[src/rtl/pkt_guard.sv]
// Store-and-forward guard in front of the packet sorter.
// Forwards only well-formed packets; counts forwarded and discarded ones.
module pkt_guard #(
    parameter int DWIDTH      = 16,
    parameter int MAX_PKT_LEN = 13,
    parameter int CWIDTH      = 16
) (
    input  logic              clk_i,
    input  logic              arst_n_i,
    input  logic [DWIDTH-1:0] snk_data_i,
    input  logic              snk_startofpacket_i,
    input  logic              snk_endofpacket_i,
    input  logic              snk_valid_i,
    output logic              snk_ready_o,
    output logic [DWIDTH-1:0] src_data_o,
    output logic              src_startofpacket_o,
    output logic              src_endofpacket_o,
    output logic              src_valid_o,
    input  logic              src_ready_i,
    output logic [CWIDTH-1:0] pkt_cnt_o,
    output logic [CWIDTH-1:0] drop_cnt_o
);

    localparam int PW = $clog2(MAX_PKT_LEN + 1);
    localparam int AW = (MAX_PKT_LEN > 1) ? $clog2(MAX_PKT_LEN) : 1;
    localparam logic [PW-1:0] MAXP = PW'(MAX_PKT_LEN);

    typedef enum logic [1:0] {IDLE, FILL, DROP, SEND} state_t;

    state_t            state;
    logic [PW-1:0]     wr_ptr;
    logic [PW-1:0]     rd_ptr;
    logic [PW-1:0]     len;
    logic [PW-1:0]     rd_nxt;
    logic [DWIDTH-1:0] mem [MAX_PKT_LEN];

    logic              in_beat;
    logic              out_beat;
    logic              wr_en;
    logic [PW-1:0]     wr_idx;

    assign in_beat  = snk_valid_i && snk_ready_o && (state != SEND);
    assign out_beat = src_valid_o && src_ready_i;
    assign rd_nxt   = rd_ptr + PW'(1);

    function automatic logic [CWIDTH-1:0] sat_inc(input logic [CWIDTH-1:0] c);
        return (c == '1) ? c : c + CWIDTH'(1);
    endfunction

    // Select which buffer slot (if any) the current input beat lands in.
    always_comb begin
        wr_en  = 1'b0;
        wr_idx = '0;
        if (in_beat) begin
            if (snk_startofpacket_i) begin
                wr_en = 1'b1;
            end else if (state == FILL && wr_ptr < MAXP) begin
                wr_en  = 1'b1;
                wr_idx = wr_ptr;
            end
        end
    end

    // Packet buffer; contents are don't-care until written.
    always_ff @(posedge clk_i) begin
        if (wr_en) mem[AW'(wr_idx)] <= snk_data_i;
    end

    // Control FSM with registered handshake, framing and counters.
    always_ff @(posedge clk_i or negedge arst_n_i) begin
        if (!arst_n_i) begin
            state               <= IDLE;
            wr_ptr              <= '0;
            rd_ptr              <= '0;
            len                 <= '0;
            snk_ready_o         <= 1'b0;
            src_valid_o         <= 1'b0;
            src_startofpacket_o <= 1'b0;
            src_endofpacket_o   <= 1'b0;
            src_data_o          <= '0;
            pkt_cnt_o           <= '0;
            drop_cnt_o          <= '0;
        end else begin
            if (state != SEND) snk_ready_o <= 1'b1;
            unique case (state)
                IDLE, DROP: begin
                    if (in_beat && !snk_startofpacket_i) begin
                        if (state == IDLE) begin
                            drop_cnt_o <= sat_inc(drop_cnt_o);
                        end else if (snk_endofpacket_i) begin
                            state <= IDLE;
                        end
                    end
                end
                FILL: begin
                    if (in_beat) begin
                        if (snk_startofpacket_i) begin
                            drop_cnt_o <= sat_inc(drop_cnt_o);
                        end else if (wr_ptr < MAXP) begin
                            if (snk_endofpacket_i) begin
                                // Word 0 is already buffered here
                                len                 <= wr_ptr + PW'(1);
                                wr_ptr              <= '0;
                                rd_ptr              <= '0;
                                state               <= SEND;
                                snk_ready_o         <= 1'b0;
                                src_valid_o         <= 1'b1;
                                src_startofpacket_o <= 1'b1;
                                src_endofpacket_o   <= 1'b0;
                                src_data_o          <= mem[0];
                            end else begin
                                wr_ptr <= wr_ptr + PW'(1);
                            end
                        end else begin
                            drop_cnt_o <= sat_inc(drop_cnt_o);
                            wr_ptr     <= '0;
                            state      <= snk_endofpacket_i ? IDLE : DROP;
                        end
                    end
                end
                SEND: begin
                    if (out_beat) begin
                        if (src_endofpacket_o) begin
                            pkt_cnt_o           <= sat_inc(pkt_cnt_o);
                            state               <= IDLE;
                            snk_ready_o         <= 1'b1;
                            src_valid_o         <= 1'b0;
                            src_startofpacket_o <= 1'b0;
                            src_endofpacket_o   <= 1'b0;
                            src_data_o          <= '0;
                            rd_ptr              <= '0;
                        end else begin
                            rd_ptr              <= rd_nxt;
                            src_data_o          <= mem[AW'(rd_nxt)];
                            src_startofpacket_o <= 1'b0;
                            src_endofpacket_o   <= (rd_nxt == len - PW'(1));
                        end
                    end
                end
                default: state <= IDLE;
            endcase
            // A sop beat always opens a fresh packet in slot 0
            if (in_beat && snk_startofpacket_i) begin
                if (snk_endofpacket_i) begin
                    len                 <= PW'(1);
                    wr_ptr              <= '0;
                    rd_ptr              <= '0;
                    state               <= SEND;
                    snk_ready_o         <= 1'b0;
                    src_valid_o         <= 1'b1;
                    src_startofpacket_o <= 1'b1;
                    src_endofpacket_o   <= 1'b1;
                    src_data_o          <= snk_data_i;
                end else begin
                    wr_ptr <= PW'(1);
                    state  <= FILL;
                end
            end
        end
    end

endmodule

[config.mk]
export PLATFORM = ihp-sg13g2
export DESIGN_NAME = pkt_guard
export DESIGN_NICKNAME = d
export VERILOG_FILES = /design/src/rtl/pkt_guard.sv
export SDC_FILE = /design/constraint.sdc
export NUM_CORES = 1
export LEC_CHECK = 0
export ABC_AREA = 1
export ABC_CLOCK_PERIOD_IN_PS = 1700
export BUFFER_PORTS_ARGS = -buffer_cell sg13g2_buf_4
export CAP_MARGIN = 0
export CORE_MARGIN = 22
export CORE_UTILIZATION = 54
export CTS_CLUSTER_DIAMETER = 40
export DETAILED_ROUTE_END_ITERATION = 7
export PLACE_DENSITY = 0.88
export SLEW_MARGIN = 0
export SYNTH_ARGS = -nofsm -noshare
export SYNTH_HDL_FRONTEND = slang
export SYNTH_SLANG_ARGS = --single-unit
[constraint.sdc]
create_clock -name clk_i -period 1.7 [get_ports clk_i]
set_input_delay 0.34 -clock clk_i [delete_from_list [all_inputs] [get_ports clk_i]]
set_output_delay 0.34 -clock clk_i [all_outputs]
set_load 0.02 [all_outputs]
[ihp-sg13g2_excerpts/config.mk]
# From ihp-sg13g2/config.mk (excerpt)
# A value set with ?= is a default, which the design's own settings replace.
export DONT_USE_CELLS += \
sg13g2_lgcp_1 \
sg13g2_sighold \
sg13g2_slgcp_1 \
sg13g2_dfrbp_2
export MIN_ROUTING_LAYER    ?= Metal2
export MAX_ROUTING_LAYER    ?= Metal5
[ihp-sg13g2_excerpts/tech.lef]
# From ihp-sg13g2/lef/sg13g2_tech.lef (excerpt)
LAYER Metal1
  TYPE ROUTING ;
  DIRECTION HORIZONTAL ;
  PITCH 0.42 ;
  WIDTH 0.16 ;
END Metal1
LAYER Metal2
  TYPE ROUTING ;
  DIRECTION VERTICAL ;
  PITCH 0.48 ;
  WIDTH 0.20 ;
END Metal2
LAYER Metal3
  TYPE ROUTING ;
  DIRECTION HORIZONTAL ;
  PITCH 0.42 ;
  WIDTH 0.20 ;
END Metal3
LAYER Metal4
  TYPE ROUTING ;
  DIRECTION VERTICAL ;
  PITCH 0.48 ;
  WIDTH 0.20 ;
END Metal4
LAYER Metal5
  TYPE ROUTING ;
  DIRECTION HORIZONTAL ;
  PITCH 0.42 ;
  WIDTH 0.20 ;
END Metal5
# From ihp-sg13g2/lef/sg13g2_stdcell.lef (excerpt)
SITE CoreSite
  CLASS CORE ;
  SIZE 0.48 BY 3.78 ;
END CoreSite
[ihp-sg13g2_excerpts/setRC.tcl]
# From ihp-sg13g2/setRC.tcl (excerpt)
# kohm/um and pF/um, for estimates until the routed wires are extracted.
set_layer_rc -layer Metal2 -resistance 2.53519E-03 -capacitance 1.69121E-04
set_layer_rc -layer Metal3 -resistance 1.54329E-03 -capacitance 1.82832E-04
set_layer_rc -layer Metal4 -resistance 6.31424E-04 -capacitance 1.66454E-04
set_layer_rc -layer Metal5 -resistance 6.84051E-04 -capacitance 8.57431E-05
set_wire_rc -signal -resistance 2.07259E-03 -capacitance 1.73072E-04
set_wire_rc -clock -resistance 2.48603E-03 -capacitance 1.44812E-04
[ihp-sg13g2_excerpts/cells.lib]
/* Parts of the Liberty data used for synthesis and timing (excerpt, values as in the source).
   Cells: for some kinds of gate, the type with the most total area after synthesis (run 1). It also
   covers part of the worst setup path after synthesis (run 1). Some of that path's arcs have their
   delay table, with only the index points near the path's slews and loads. Further tables are
   examples, with their first few index points only. Everything else is left out. */
/* ihp-sg13g2/lib/sg13g2_stdcell_typ_1p20V_25C.lib */
library (sg13g2_stdcell_typ_1p20V_25C) {
  delay_model : table_lookup;
  capacitive_load_unit (1,pf);
  leakage_power_unit : "1pW";
  time_unit : "1ns";
  voltage_unit : "1V";
  nom_temperature : 25;
  nom_voltage : 1.2;
  operating_conditions (sg13g2_stdcell_typ_1p20V_25C) {
    process : 1;
    temperature : 25;
    voltage : 1.2;
  }
  power_lut_template (POWER_7x7ds1) {
    variable_1 : input_transition_time;
    variable_2 : total_output_net_capacitance;
  }
  lu_table_template (TIMING_DELAY_7x7ds1) {
    variable_1 : input_net_transition;
    variable_2 : total_output_net_capacitance;
  }
  power_lut_template (passive_POWER_7x1ds1) {
    variable_1 : input_transition_time;
  }
  cell (sg13g2_a22oi_1) {
    area : 10.8486;
    cell_leakage_power : 138.865;
    pin (Y) {
      direction : "output";
      function : "!((A1*A2)+(B1*B2))";
      max_capacitance : 0.3;
    }
    pin (A1) {
      direction : "input";
      capacitance : 0.00310361;
    }
    pin (A2) {
      direction : "input";
      capacitance : 0.00309569;
    }
    pin (B1) {
      direction : "input";
      capacitance : 0.00303787;
    }
    pin (B2) {
      direction : "input";
      capacitance : 0.00301539;
    }
  }
  cell (sg13g2_buf_4) {
    area : 14.5152;
    pin (X) {
      direction : "output";
      function : "A";
      max_capacitance : 1.2;
      timing () {
        related_pin : "A";
        timing_sense : positive_unate;
        timing_type : combinational;
        cell_fall (TIMING_DELAY_7x7ds1) {
          index_1 ("0.0186, 0.0966");
          index_2 ("0.001, 0.0936");
          values ( \
            "0.0624446, 0.126646", \
            "0.0998451, 0.165055" \
          );
        }
      }
    }
    pin (A) {
      direction : "input";
      capacitance : 0.00370215;
    }
  }
  cell (sg13g2_dfrbpq_1) {
    area : 48.9888;
    cell_leakage_power : 510.516;
    pin (Q) {
      direction : "output";
      function : "IQ";
      max_capacitance : 0.3;
      timing () {
        related_pin : "CLK";
        timing_sense : non_unate;
        timing_type : rising_edge;
        cell_rise (TIMING_DELAY_7x7ds1) {
          index_1 ("0.0186, 0.0966");
          index_2 ("0.0234, 0.039");
          values ( \
            "0.221556, 0.264872", \
            "0.259702, 0.303134" \
          );
        }
      }
    }
    pin (CLK) {
      direction : "input";
      capacitance : 0.00276968;
      internal_power () {
        rise_power (passive_POWER_7x1ds1) {
          index_1 ("0.0186, 0.0966");
          values ( \
            "0.0110468, 0.0106605" \
          );
        }
      }
    }
    pin (D) {
      direction : "input";
      capacitance : 0.00141962;
    }
    pin (RESET_B) {
      direction : "input";
      capacitance : 0.00508666;
    }
    ff (IQ,IQN) {
      clear : "RESET_B'";
      clocked_on : "CLK";
      next_state : "D";
    }
  }
  cell (sg13g2_nand2_1) {
    area : 7.2576;
    cell_leakage_power : 81.2456;
    pin (Y) {
      direction : "output";
      function : "!(A*B)";
      max_capacitance : 0.3;
      internal_power () {
        related_pin : "B";
        rise_power (POWER_7x7ds1) {
          index_1 ("0.0186, 0.0966, 0.174");
          index_2 ("0.001, 0.0234");
          values ( \
            "0.00191815, 0.00206323", \
            "0.00176814, 0.00192937", \
            "0.00188254, 0.00186873" \
          );
        }
      }
    }
    pin (A) {
      direction : "input";
      capacitance : 0.00288593;
    }
    pin (B) {
      direction : "input";
      capacitance : 0.00297812;
    }
  }
  cell (sg13g2_nand4_1) {
    area : 10.8864;
    pin (Y) {
      direction : "output";
      function : "!(A*B*C*D)";
      max_capacitance : 0.3;
      timing () {
        related_pin : "A";
        timing_sense : negative_unate;
        timing_type : combinational;
        cell_fall (TIMING_DELAY_7x7ds1) {
          index_1 ("0.0966, 0.174");
          index_2 ("0.001, 0.0234");
          values ( \
            "0.0832838, 0.269501", \
            "0.101703, 0.302745" \
          );
        }
      }
    }
    pin (A) {
      direction : "input";
      capacitance : 0.00287103;
    }
    pin (B) {
      direction : "input";
      capacitance : 0.00301034;
    }
    pin (C) {
      direction : "input";
      capacitance : 0.00302907;
    }
    pin (D) {
      direction : "input";
      capacitance : 0.00299934;
    }
  }
  cell (sg13g2_nor3_2) {
    area : 16.3296;
    pin (Y) {
      direction : "output";
      function : "!(A+B+C)";
      max_capacitance : 0.6;
      timing () {
        related_pin : "C";
        timing_sense : negative_unate;
        timing_type : combinational;
        cell_rise (TIMING_DELAY_7x7ds1) {
          index_1 ("0.0186, 0.0966, 0.174, 0.3294");
          index_2 ("0.001, 0.0468, 0.078");
          values ( \
            "0.0462979, 0.253526, 0.390759", \
            "0.0695274, 0.282839, 0.420789", \
            "0.0837911, 0.313448, 0.451341", \
            "0.103388, 0.372808, 0.514885" \
          );
        }
      }
    }
    pin (A) {
      direction : "input";
      capacitance : 0.00575969;
    }
    pin (B) {
      direction : "input";
      capacitance : 0.0057518;
    }
    pin (C) {
      direction : "input";
      capacitance : 0.00557185;
    }
  }
  cell (sg13g2_o21ai_1) {
    area : 9.072;
    cell_leakage_power : 126.64;
    pin (Y) {
      direction : "output";
      function : "!((A1+A2)*B1)";
      max_capacitance : 0.3;
    }
    pin (A1) {
      direction : "input";
      capacitance : 0.00337155;
    }
    pin (A2) {
      direction : "input";
      capacitance : 0.0033406;
    }
    pin (B1) {
      direction : "input";
      capacitance : 0.00320963;
    }
  }
}
# ---- Word-level counts from Yosys, hierarchy flattened
# Memory sizes are Yosys's and may differ from the RTL's.
# Index checks and enable logic that the tools add are counted.
dict set report totals {
  memories 1
  ramBits 208
  input_bits 22
  word_cells 151
  register_bits 66
}
dict set report classes {
  n_bitwise 1
  order_cmp 1
  mux 96
  n_eq_ne 20
  addsub 5
  reduce_logical 16
}
# memory depth width rd rd_ports_with_merged_regs wr line
set mem_list {}
lappend mem_list {mem 13 16 2 0 1 35} ;# logic [DWIDTH-1:0] mem [MAX_PKT_LEN];
# op n
set op_table {}
lappend op_table {{16-bit two-way mux} 14}
lappend op_table {{4-bit two-way mux} 24}
lappend op_table {{16-bit one-hot mux with 2 select lines} 2}
lappend op_table {{1-bit two-way mux} 38}
lappend op_table {{16-bit by 1-bit adder with 16-bit output (second input constant)} 2}
lappend op_table {{16-bit equality test (second input constant)} 2}
lappend op_table {{2-bit two-way mux} 12}
lappend op_table {{3-bit != test (second input constant)} 6}
lappend op_table {{4-bit by 1-bit adder with 4-bit output (second input constant)} 2}
lappend op_table {{2-bit != test (second input constant)} 4}
lappend op_table {{1-bit one-hot mux with 2 select lines} 4}
lappend op_table {{4-bit one-hot mux with 2 select lines} 1}
lappend op_table {{8-bit AND reduction} 1}
lappend op_table {{1-bit logical AND} 6}
lappend op_table {{3-bit by 2-bit != test with 1-bit output (second input constant)} 2}
lappend op_table {{2-bit one-hot mux with 3 select lines} 1}
lappend op_table {{2-bit nonzero test} 3}
lappend op_table {{5-bit AND reduction} 1}
lappend op_table {{2-bit equality test (second input constant)} 2}
lappend op_table {{4-bit equality test} 1}
lappend op_table {{4-bit < comparator (second input constant)} 1}
lappend op_table {{4-bit by 3-bit != test with 1-bit output (second input constant)} 1}
lappend op_table {{4-bit AND reduction} 1}
lappend op_table {{4-bit by 1-bit subtractor with 4-bit output (second input constant)} 1}
lappend op_table {{7 further kinds} 7}

# ---- Depth between registers and ports, before layout
# Gate-level depths: netlist (run 1).
dict set report depth {
  ltp_word 9
  mapped_depth 14
  depth_no_buf 11
}

# ---- Worst setup path after synthesis (run 1)
# No wires, ideal clock.
dict set report synth_timing {
  path_type {register to register}
  start {register drop_cnt_o[0]}
  end {register drop_cnt_o[4]}
  arrival_ps 1559
  setup_slack_ps 22
  path_stages_with_launch 13
  cell_sequence {dfrbpq_1 nand2_2 nor3_2 nand4_1 nor3_2 nand3_1 nor3_2 nand3_1 buf_4 nand2_2 buf_8 nand2_2 nand2_2}
}
dict set report synth_between {
  elab_chain_len 6
  elab_cells_between_ends 9
  cone_classes {add/sub: 1; eq/ne: 1; mux: 7}
}
# element line
set synth_rtl {}
lappend synth_rtl {{start: declaration} 21} ;# output logic [CWIDTH-1:0] drop_cnt_o
lappend synth_rtl {{start signal: assignment} 89} ;# drop_cnt_o <= sat_inc(drop_cnt_o);
lappend synth_rtl {{start signal: assignment} 98} ;# drop_cnt_o <= sat_inc(drop_cnt_o);
lappend synth_rtl {{start signal: assignment} 115} ;# drop_cnt_o <= sat_inc(drop_cnt_o);
lappend synth_rtl {{16-bit by 1-bit adder with 16-bit output or 16-bit equality test (tied branches)} 47} ;# return (c == '1) ? c : c + CWIDTH'(1);
lappend synth_rtl {{16-bit two-way mux *} 47}
lappend synth_rtl {{16-bit two-way mux} 99} ;# end else if (wr_ptr < MAXP) begin
lappend synth_rtl {{16-bit two-way mux} 97} ;# if (snk_startofpacket_i) begin
lappend synth_rtl {{16-bit two-way mux} 96} ;# if (in_beat) begin
lappend synth_rtl {{16-bit one-hot mux with 2 select lines *} 85} ;# unique case (state)
# Mark *: on every way between the ends. The rest lies on a longest branch, timed or not. The select of a mux whose other input is x is not followed.
# A chain may end at the register's enable or synchronous reset.

# ---- Worst setup path in the final report (run 1)
dict set report layout_timing {
  start {register drop_cnt_o[2]}
  end {register drop_cnt_o[13]}
}
# Same word-level chain as after synthesis.

# ---- Use of the excerpt's cells after synthesis (run 1)
# cell n area_um2
set synth_cell_usage {}
lappend synth_cell_usage {dfrbpq_1 274 13422.9}
lappend synth_cell_usage {nand2_1 299 2170.0}
lappend synth_cell_usage {o21ai_1 228 2068.4}
lappend synth_cell_usage {a22oi_1 101 1095.7}
lappend synth_cell_usage {nand4_1 16 174.2}
lappend synth_cell_usage {nor3_2 8 130.6}
lappend synth_cell_usage {buf_4 5 72.6}
lappend synth_cell_usage {{other types (20)} 462 4113.2}
lappend synth_cell_usage {{all cells} 1393 23247.7}

# ---- Worst setup path after synthesis (run 1), arc by arc
# No wires, ideal clock.
dict set report synth_launch {
  path_type {register to register}
  launch_clock_arrival_ns 0.0000
}
# cell pins edges input_slew_ns output_load_pF cell_delay_ns out_arrival_ns
set synth_arcs {}
lappend synth_arcs {dfrbpq_1 CLK->Q rise->rise 0.0000 0.0372 0.2507 0.2507}
lappend synth_arcs {nand2_2 B->Y rise->fall 0.1583 0.0136 0.1031 0.3538}
lappend synth_arcs {nor3_2 C->Y fall->rise 0.0728 0.0170 0.1364 0.4902}
lappend synth_arcs {nand4_1 A->Y rise->fall 0.1467 0.0136 0.2055 0.6958}
lappend synth_arcs {nor3_2 C->Y fall->rise 0.1945 0.0141 0.1536 0.8494}
lappend synth_arcs {nand3_1 A->Y rise->fall 0.1457 0.0156 0.1835 1.0329}
lappend synth_arcs {nor3_2 C->Y fall->rise 0.1636 0.0088 0.1208 1.1537}
lappend synth_arcs {nand3_1 A->Y rise->fall 0.1116 0.0036 0.0898 1.2434}
lappend synth_arcs {buf_4 A->X fall->fall 0.0697 0.0204 0.1005 1.3440}
lappend synth_arcs {nand2_2 A->Y fall->rise 0.0321 0.0175 0.0490 1.3930}
lappend synth_arcs {buf_8 A->X rise->rise 0.0515 0.0568 0.0938 1.4868}
lappend synth_arcs {nand2_2 A->Y rise->fall 0.0426 0.0055 0.0447 1.5315}
lappend synth_arcs {nand2_2 A->Y fall->rise 0.0466 0.0014 0.0278 1.5593}
dict set report synth_capture {
  arrival_ns 1.5593
  required_ns 1.5813
  setup_slack_ns 0.0221
}

==> impl_metrics.py, run 1 <==
metrics = {
    "drt": {
        "drt_wl_total_mm": 50.9,
        "wl_metal3_mm": 20.8,
        "wl_metal4_mm": 3.73,
        "num_vias": 11700,
        "vias_per_cell": 6.25,
        "ant_nets": 0,
        "drc_errors": 0,
        "wire_per_inst_um": 27.3,
        "drt_iter0_drc": 900,
        "firstDrtPassIters": 5,
        "metal2Wirelength_mm": 26.3,
    },
    "grt": {
        "grt_pass1_wl_mm": 78.6,
        "grt-ovfl-total": 0,
        "grt_pass1_vias": 11300,
        "grt_max_degree": 9,
        "antenna_found_initial": 0,
        "grt_usage": 0.106,
    },
    "finish": {
        "syn_to_final_growth_pct": 28.5,
        "drive_gt1_frac": 0.157,
        "final_cell_mix": "296 x nand2_1, 272 x dfrbpq_1, 228 x o21ai_1, 208 x tiehi, 135 x buf_1",
        "layout_commonest_cell": "nand2_1",
        "utilization": 0.706,
        "diodes": 0,
        "instances_no_fill": 1866,
        "nets": 1851,
    },
    "yosys": {
        "synthDistinctLibCells": 27,
        "synth_area_um2": 23300,
        "synth_area_per_cell_um2": 16.7,
        "ys_ff_latch": 274,
        "yosysSeqAreaShare": 0.577,
        "yosysTopAreaCellShare": 0.577,
        "synth.area.top_cells": "dfrbpq_1 58%, nand2_1 9.3%, o21ai_1 8.9%",
        "syn_inst": 1393,
        "synth_warnings": 1,
        "yosys.area.top_type": "dfrbpq_1",
    },
    "worst_setup_path": {
        "crit_type": "flip-flop to flip-flop",
        "cp-start-kind": "flip-flop",
        "rr_startpoint": "drop_cnt_o[2]$_DFFE_PN0P_",
        "crit_chain": "inv_2 -> nor3_2 -> nand4_1 -> nor3_2 -> nand3_1 -> nor3_2 -> nand3_1 -> buf_1 -> buf_1 -> nand2_1 -> nand2_1 -> nand2_1",
        "crit_family": "simple AND/OR/NAND/NOR gates",
        "path_buf_inv": 3,
        "rrSetupSlack_ns": 0.09,
        "cp_slowest_cell": "dfrbpq_1",
        "crit_path_end_kind": "flip-flop",
        "max_stage_delay_ns": 0.24,
        "critPathMaxFanout": 5,
        "ff2ff_path_depth": 12,
        "rr_endpoint": "drop_cnt_o[13]$_DFFE_PN0P_",
        "crit_arrival_ns": 1.82,
        "required_ns": 1.90,
    },
    "timing": {
        "period_needed_ns": 1.61,
        "skew_ns": 0.00510,
        "worst_pin_slew_ns": 0.284,
        "setup_viol": 0,
        "setup-tns-final_ns": 0,
        "rsz0062_at_grt": "yes",
        "slew_violations": 0,
        "slew_headroom": 0.887,
        "hold_viol": 0,
        "fin_crit_sh": 0.948,
        "drv_fanout": 0,
        "fmax_mhz": 620,
    },
    "floorplan": {
        "nWellTaps": 0,
        "coreArea_um2": 42300,
        "core.rowCount": 54,
        "pin_count": 74,
        "die_y_um": 252,
        "fp.dieW_um": 252,
        "die_area_um2": 63300,
        "initial_core_util": 0.549,
    },
    "clock_tree": {
        "clk_pin_slew_worst_paths_ns": 0.02,
        "root_buffer": "buf_8",
        "cts_buffers": 57,
        "htree_levels": 3,
        "tritoncts": "built",
        "cts_buffer_depth": 3,
        "clk_latency_ns": 0.32,
        "hold_buffers": 0,
        "clock_sinks": 274,
    },
    "placement": {
        "io_buffer_count": 73,
        "place.gp.congestion": 0.485,
        "hpwl_mm": 36.7,
        "place_inst": 1764,
    },
    "power": {
        "peakVddDrop_mv": 12.6,
        "p_leak_nw": 1020,
        "p_per_area_nw_per_um2": 775,
        "design_power_total_w": 0.0231,
    },
    "worst_hold_path": {
        "hold_depth": 2,
        "hold_path.startpoint": "snk_endofpacket_i",
        "hold_path.class": "input port to flip-flop",
        "min_to": "rd_ptr[0]$_DFF_PN0_",
    },
    "run_status": {
        "outcome": "finished clean",
    },
    "flow_run": {
        "max_cap_violations": 0,
    },
}
==> metal layers <==
metal | track usage | part of all wire
Metal5 | 0 | 0.0012
Metal3 | 0.153 | 0.41
Metal2 | 0.279 | 0.52
Metal4 | 0.00490 | 0.073
==> cells by family after synthesis <==
group                  Yosys count  share of synthesized area
AND/OR/NAND/NOR                518                      0.185
AO/OA/AOI/OAI                  404                      0.171
flip-flops                     274                      0.577
buffers and inverters          173                     0.0521
XOR/XNOR                        23                     0.0144
other                            1                   0.000312
==> per-stage QoR <==
stage | cell area (um2) | hold WS [ns] | setup WS, ns
5_1_grt | 29900 | 0.178 | -0.0214
2_1_floorplan | 24800 | 0.268 | 0.0221
3_5_place_dp | 26700 | 0.281 | -0.00719
6_report | 29900 | 0.208 | 0.0884
3_3_place_gp | 26700 | 0.277 | 0.114
4_1_cts | 29800 | 0.185 | 0.0355
==> final cells by class <==
cell class | count | area, um2
clock buffers | 72 | 2900
fillers | 1812 | 12500
clock inverters | 24 | 176
multi-input cells | 945 | 8630
flip-flops and latches | 274 | 13400
repair buffers | 278 | 2880
inverters | 65 | 356
tie cells | 208 | 1510
==> registers in the layout (all words and copies together), names as in the netlist <==
| register | count |
|---|---|
| wr_ptr | 4 |
| src_endofpacket_o | 1 |
| src_data_o | 16 |
| snk_ready_o | 1 |
| rd_ptr | 4 |
| mem | 208 |
| len | 4 |
| src_startofpacket_o | 1 |
| state | 2 |
| drop_cnt_o | 16 |
| pkt_cnt_o | 16 |
| src_valid_o | 1 |
==> power breakdown <==
part / internal [W] / switching, W
registers: 0.0112 / 0.000775
logic: 0.00145 / 0.00196
clock network: 0.00547 / 0.00233
total: 0.0181 / 0.00507
==> how the worst max path moves through the flow <==
stage	startpoint	end	slack [ns]	cells after the start
after floorplan	drop_cnt_o[0]$_DFFE_PN0P_	drop_cnt_o[4]$_DFFE_PN0P_	0.02	12
after global placement	snk_valid_i	mem[3][9]$_DFFE_PP_	0.11	9
after detailed placement	wr_ptr[0]$_DFFE_PN0P_	mem[2][8]$_DFFE_PP_	-0.007	11
after CTS	state[0]$_DFFE_PN0P_	mem[10][10]$_DFFE_PP_	0.04	10
after global routing	drop_cnt_o[2]$_DFFE_PN0P_	drop_cnt_o[1]$_DFFE_PN0P_	-0.02	11
final	drop_cnt_o[2]$_DFFE_PN0P_	drop_cnt_o[13]$_DFFE_PN0P_	0.09	12
==> cell usage after synthesis <==
cell type    n
a21o_1       6
a21oi_1     51
a221oi_1    18
a22oi_1    101
and3_1       1
buf_1       98
buf_2        3
buf_4        5
buf_8        2
dfrbpq_1   274
inv_1       65
nand2_1    299
nand2_2     44
nand2b_1    18
nand3_1     68
nand3b_1    13
nand4_1     16
nor2_1      38
nor2b_1      9
nor3_1       2
nor3_2       8
nor4_1       1
o21ai_1    228
or2_1        1
tiehi        1
xnor2_1     15
xor2_1       8
==> repair_timing <==
action | CTS | global route
setup buffers | 0 | 6
endpoints found under the setup margin | 10 | 197
gates resized for setup | 2 | 24
cloned | 0 | 0
pin swaps | 0 | 4
==> worst register-to-register path, stage by stage, from the launching register on <==
cell      delay, ns
dfrbpq_1       0.24
inv_2          0.07
nor3_2         0.11
nand4_1        0.15
nor3_2         0.11
nand3_1        0.14
nor3_2         0.13
nand3_1        0.18
buf_1          0.11
buf_1          0.12
nand2_1        0.05
nand2_1        0.05
nand2_1        0.03
No activity file was read; power rests on OpenSTA's default activity.
==> run 2: changes to the inputs <==
--- a/config.mk
+++ b/config.mk
@@ -10,10 +10,10 @@
 export BUFFER_PORTS_ARGS = -buffer_cell sg13g2_buf_4
 export CAP_MARGIN = 0
 export CORE_MARGIN = 22
-export CORE_UTILIZATION = 54
+export CORE_UTILIZATION = 25
 export CTS_CLUSTER_DIAMETER = 40
 export DETAILED_ROUTE_END_ITERATION = 7
-export PLACE_DENSITY = 0.88
+export PLACE_DENSITY = 0.51
 export SLEW_MARGIN = 0
 export SYNTH_ARGS = -nofsm -noshare
 export SYNTH_HDL_FRONTEND = slang
==> impl_metrics.py, run 2 (synthesis results as in run 1) <==
metrics = {
    "run_status": {
        "outcome": "complete, but fails checks",
        "violations": "max-fanout violations",
    },
    "power": {
        "p_leak_nw": 4000,
        "peakVddDrop_mv": 17.5,
        "p_per_area_nw_per_um2": 820,
    },
    "floorplan": {
        "die_area_um2": 122000,
        "core.rowCount": 80,
        "die_y_um": 349,
        "initial_core_util": 0.252,
        "fp.dieW_um": 349,
        "coreArea_um2": 92200,
        "nWellTaps": 0,
        "pin_count": 74,
    },
    "grt": {
        "grt_pass1_wl_mm": 81.6,
        "grt-ovfl-total": 0,
        "grt_max_degree": 17,
        "grt_pass1_vias": 11600,
        "grt_usage": 0.0571,
        "antenna_found_initial": 0,
    },
    "clock_tree": {
        "hold_buffers": 0,
        "cts_buffers": 77,
        "htree_levels": 4,
        "clk_latency_ns": 0.31,
        "clock_sinks": 274,
        "cts_buffer_depth": 3,
        "clk_pin_slew_worst_paths_ns": 0.02,
        "tritoncts": "built",
        "root_buffer": "buf_16",
    },
    "finish": {
        "diodes": 0,
        "nets": 1891,
        "nFillCells": 5954,
        "layout_commonest_cell": "nand2_1",
        "regMostFlops": "mem",
        "syn_to_final_growth_pct": 35.0,
        "finalInstanceArea_um2": 31400,
        "final_cell_mix": "296 x nand2_1, 272 x dfrbpq_1, 228 x o21ai_1, 208 x tiehi, 130 x buf_1",
        "regArea_um2": 13400,
        "drive_gt1_frac": 0.178,
        "largest_reg_flops": 208,
        "multi_input_area_um2": 8630,
        "utilization": 0.340,
    },
    "timing": {
        "slew_headroom": 0.857,
        "worst_pin_slew_ns": 0.359,
        "fmax_mhz": 642,
        "slew_violations": 0,
        "fin_crit_sh": 0.917,
        "setup_viol": 0,
        "skew_ns": 0.00578,
        "drv_fanout": 1,
        "hold_viol": 0,
        "period_needed_ns": 1.56,
        "setup-tns-final_ns": 0,
    },
    "worst_hold_path": {
        "hold_path.class": "input port to flip-flop",
    },
    "worst_setup_path": {
        "critPathMaxFanout": 8,
        "critPathCapture": "src_data_o[12]$_DFF_PN0_",
        "rr_startpoint": "state[1]$_DFFE_PN0P_",
        "rr_endpoint": "src_data_o[12]$_DFF_PN0_",
        "ff2ff_path_depth": 11,
        "rrSetupSlack_ns": 0.14,
        "cp-start-kind": "flip-flop",
        "cp-startpoint": "state[1]$_DFFE_PN0P_",
        "crit_arrival_ns": 1.73,
        "required_ns": 1.87,
        "crit_path_end_kind": "flip-flop",
        "crit_type": "flip-flop to flip-flop",
    },
    "flow_run": {
        "max_cap_violations": 0,
    },
    "drt": {
        "wire_per_inst_um": 27.9,
        "vias_per_cell": 5.73,
        "drc_errors": 0,
        "drt_wl_total_mm": 53.4,
        "firstDrtPassIters": 4,
        "drt_iter0_drc": 419,
        "num_vias": 10900,
        "ant_nets": 0,
    },
    "placement": {
        "io_buffer_count": 73,
        "place.gp.congestion": 0.489,
        "dpl_cell_area_um2": 27100,
        "hpwl_mm": 40.1,
    },
}
run 2: cell types whose count changed in the layout (fill, tap and decap cells not counted), sizes merged:
cell	before	now
buf	350	390
inv	89	94
run 2: per-stage QoR:
step / total power, W / setup WS (ns) / cells / hold WS [ns]
3_3_place_gp: 0.0153 / 0.0193 / 1779 / 0.278
4_1_cts: 0.0258 / 0.0624 / 1900 / 0.199
3_5_place_dp: 0.0154 / 0.0279 / 1779 / 0.281
6_report: 0.0257 / 0.141 / 1911 / 0.224
2_1_floorplan: 0.0138 / 0.0221 / 1600 / 0.268
5_1_grt: 0.0267 / -0.0198 / 1911 / 0.198
run 2: worst min path at each step:
stage,start,to,slack [ns],cells after the start
3_5_place_dp,mem[7][14]$_DFFE_PP_,mem[7][14]$_DFFE_PP_,0.28,2
5_1_grt,snk_endofpacket_i,rd_ptr[0]$_DFF_PN0_,0.20,2
6_report,snk_endofpacket_i,rd_ptr[0]$_DFF_PN0_,0.22,2
3_3_place_gp,mem[4][0]$_DFFE_PP_,mem[4][0]$_DFFE_PP_,0.28,2
2_1_floorplan,mem[1][0]$_DFFE_PP_,mem[1][0]$_DFFE_PP_,0.27,2
4_1_cts,snk_endofpacket_i,rd_ptr[0]$_DFF_PN0_,0.20,2
run 2: power breakdown:
group,total (W),internal (W),switching [W]
clock network,0.0103,0.00754,0.00278
registers,0.0119,0.0112,0.000740
logic,0.00349,0.00154,0.00194
total,0.0257,0.0202,0.00547
run 2: critical path, stage by stage (launching register included):
cell and delay [ns]:
dfrbpq_1 0.22, nand2_1 0.13, inv_1 0.05, nor2_1 0.11, inv_1 0.07, nor2_1 0.11
inv_1 0.11, nor2_1 0.18, buf_8 0.14, buf_4 0.11, a221oi_1 0.05, a22oi_1 0.13
run 2: repair_timing:
item / in CTS / in global routing
setup endpoints to repair: 0 / 132
resized for setup: 0 / 12
setup buffers: 0 / 11
run 2: layer usage:
layer   routed length [um]  share of wire  vias to the layer above  track usage
Metal1                   -              -                     5796            -
Metal2               27600           0.52                     5057        0.131
Metal3               25300           0.47                       88        0.100
Metal4                 435         0.0081                        0            0
Metal5                   0              0                        -            0
run 2: cell type report:
class                           instances  share of cell area
Timing Repair Buffer                  298               0.104
Multi-Input combinational cell        945               0.275
Tie cell                              208              0.0481
Clock inverter                         29             0.00700
Sequential cell                       274               0.428
Clock buffer                           92               0.127
Inverter                               65              0.0113
==> run 3: changes to the inputs <==
--- a/config.mk
+++ b/config.mk
@@ -5,7 +5,6 @@
 export SDC_FILE = /design/constraint.sdc
 export NUM_CORES = 1
 export LEC_CHECK = 0
-export ABC_AREA = 1
 export ABC_CLOCK_PERIOD_IN_PS = 1700
 export BUFFER_PORTS_ARGS = -buffer_cell sg13g2_buf_4
 export CAP_MARGIN = 0
==> impl_metrics.py, run 3 <==
metrics = {
    "grt": {
        "antenna_found_initial": 0,
        "grt-ovfl-total": 0,
        "grt_pass1_wl_mm": 72.2,
        "grt_usage": 0.0495,
        "grt_pass1_vias": 9618,
        "grt_max_degree": 17,
    },
    "yosys": {
        "synth_area_per_cell_um2": 23.4,
        "yosysMostFrequentCell": "dfrbpq_1",
        "ys_ff_latch": 274,
        "synth.area.top_cells": "dfrbpq_1 55%, mux2_1 17%, mux4_1 7.5%",
        "yosys.area.top_type": "dfrbpq_1",
        "synthTopCellsByCount": "274 x dfrbpq_1, 226 x mux2_1, 57 x nand3_1",
        "ys.flop_type": "dfrbpq_1",
        "yosysSeqAreaShare": 0.549,
        "yosysTopAreaCellShare": 0.549,
        "synthDistinctLibCells": 35,
        "synth_area_um2": 24500,
        "syn_inst": 1045,
        "synth_warnings": 1,
    },
    "worst_hold_path": {
        "hold_depth": 3,
        "hold_path.startpoint": "src_ready_i",
        "min_to": "snk_ready_o$_DFF_PN0_",
        "hold_path.class": "input port to flip-flop",
    },
    "worst_setup_path": {
        "crit_arrival_ns": 1.71,
        "crit_family": "compound AO/OA/AOI/OAI gates",
        "ff2ff_path_depth": 6,
        "cp-start-kind": "flip-flop",
        "rr_startpoint": "wr_ptr[3]$_DFFE_PN0P_",
        "rrSetupSlack_ns": 0.19,
        "max_stage_delay_ns": 0.38,
        "required_ns": 1.89,
        "cp_slowest_cell": "o21ai_1",
        "rr_endpoint": "mem[0][11]$_DFFE_PP_",
        "path_common_cell": "o21ai_1",
        "crit_path_end_kind": "flip-flop",
        "crit_type": "flip-flop to flip-flop",
        "path_buf_inv": 1,
        "crit_chain": "nand2_1 -> o21ai_1 -> nor3_1 -> o21ai_1 -> buf_2 -> mux2_1",
        "critPathMaxFanout": 7,
    },
    "power": {
        "p_leak_nw": 4310,
        "peakVddDrop_mv": 27.7,
        "p_per_area_nw_per_um2": 856,
    },
    "clock_tree": {
        "root_buffer": "buf_16",
        "cts_buffer_depth": 3,
        "cts.repair.resized": 0,
        "cts_buffers": 87,
        "clk_pin_slew_worst_paths_ns": 0.02,
        "htree_levels": 4,
        "clock_sinks": 274,
        "hold_buffers": 0,
        "clk_latency_ns": 0.32,
        "cts_setup_buffers": 0,
        "tritoncts": "built",
    },
    "timing": {
        "hold_viol": 0,
        "setup-tns-final_ns": 0,
        "drv_fanout": 1,
        "slew_violations": 0,
        "period_needed_ns": 1.51,
        "setup_slack_ns": 0.186,
        "fin_crit_sh": 0.890,
        "rsz0062_at_grt": "no",
        "skew_ns": 0.00648,
        "slew_headroom": 0.818,
        "worst_pin_slew_ns": 0.456,
        "setup_viol": 0,
        "fmax_mhz": 661,
        "hold_slack_ns": 0.220,
    },
    "finish": {
        "final_cell_mix": "274 x dfrbpq_1, 226 x mux2_1, 208 x tiehi, 97 x buf_16, 91 x buf_1",
        "syn_to_final_growth_pct": 30.9,
        "multi_input_area_um2": 9630,
        "layout_commonest_cell": "dfrbpq_1",
        "regMostFlops": "mem",
        "regArea_um2": 13400,
        "largest_reg_flops": 208,
        "drive_gt1_frac": 0.167,
        "diodes": 0,
        "nFillCells": 6059,
        "nets": 1474,
    },
    "floorplan": {
        "nWellTaps": 0,
        "die_area_um2": 127000,
        "die_y_um": 357,
        "fp.dieW_um": 357,
        "coreArea_um2": 96900,
        "core.rowCount": 82,
        "pin_count": 74,
        "initial_core_util": 0.253,
    },
    "drt": {
        "ant_nets": 0,
        "firstDrtPassIters": 4,
        "vias_per_cell": 5.81,
        "drt_iter0_drc": 300,
        "drt_wl_total_mm": 48.1,
        "wire_per_inst_um": 31.8,
        "drc_errors": 0,
        "num_vias": 8786,
    },
    "flow_run": {
        "max_cap_violations": 0,
    },
    "placement": {
        "hpwl_mm": 36.2,
        "place_ws_ns": 0.0434,
        "io_buffer_count": 73,
        "place.gp.congestion": 0.493,
    },
    "run_status": {
        "outcome": "complete, but fails checks",
        "violations": "max-fanout violations",
    },
}
## run 3: routing by layer
metal | wire length, um | global-route usage | share of wire | vias to the layer above
Metal1 | - | - | - | 4681
Metal5 | 0 | 0 | 0 | -
Metal4 | 431 | 0 | 0.0090 | 0
Metal3 | 24000 | 0.0892 | 0.50 | 53
Metal2 | 23700 | 0.110 | 0.49 | 4052
## run 3: where the power goes
group          switching [W]  internal [W]
clock network        0.00303       0.00886
logic                0.00191       0.00273
registers           0.000579        0.0103
total                0.00553        0.0219
## run 3: worst reg2reg max path, stage delays in order, from the launching register on
cell and delay [ns]:
dfrbpq_1 0.26, nand2_1 0.11, o21ai_1 0.14, nor3_1 0.08, o21ai_1 0.38, buf_2 0.24, mux2_1 0.18
## run 3: area by class of cell
class                      count  area share
sequential                   274       0.419
multi-input combinational    633       0.301
clock buffer                 109       0.146
timing repair buffer         207      0.0712
tie                          208      0.0472
clock inverter                39     0.00822
inverter                      41     0.00697
## run 3: metrics by stage
| stage | utilization | power [W] | std cells | area [um2] |
|---|---|---|---|---|
| 6_report | 0.330 | 0.0274 | 1511 | 32000 |
| 4_1_cts | 0.330 | 0.0276 | 1511 | 32000 |
| 5_1_grt | 0.330 | 0.0283 | 1511 | 32000 |
| 3_3_place_gp | 0.279 | 0.0156 | 1363 | 27100 |
| 3_5_place_dp | 0.279 | 0.0156 | 1363 | 27100 |
| 2_1_floorplan | - | 0.0142 | 1252 | 26000 |
## run 3: kinds of logic after synthesis
family / count (synthesis) / share of synthesized area
AOI/OAI and AO/OA: 103 / 0.0455
DFF: 274 / 0.549
muxes: 274 / 0.242
buffers and inverters: 137 / 0.0573
other: 1 / 0.000297
and+or+nand+nor: 217 / 0.0826
xor gates and xnor gates: 39 / 0.0231
## run 3: how the worst max path moves through the flow
stage	start	end	slack [ns]	depth (start not counted)
6_report	wr_ptr[3]$_DFFE_PN0P_	mem[0][11]$_DFFE_PP_	0.19	6
5_1_grt	snk_ready_o$_DFF_PN0_	mem[12][6]$_DFFE_PP_	0.08	6
4_1_cts	wr_ptr[3]$_DFFE_PN0P_	mem[0][11]$_DFFE_PP_	0.19	6
3_5_place_dp	snk_valid_i	mem[0][11]$_DFFE_PP_	0.04	7
3_3_place_gp	snk_valid_i	mem[0][9]$_DFFE_PP_	0.05	7
2_1_floorplan	src_ready_i	pkt_cnt_o[10]$_DFFE_PN0P_	0.41	6
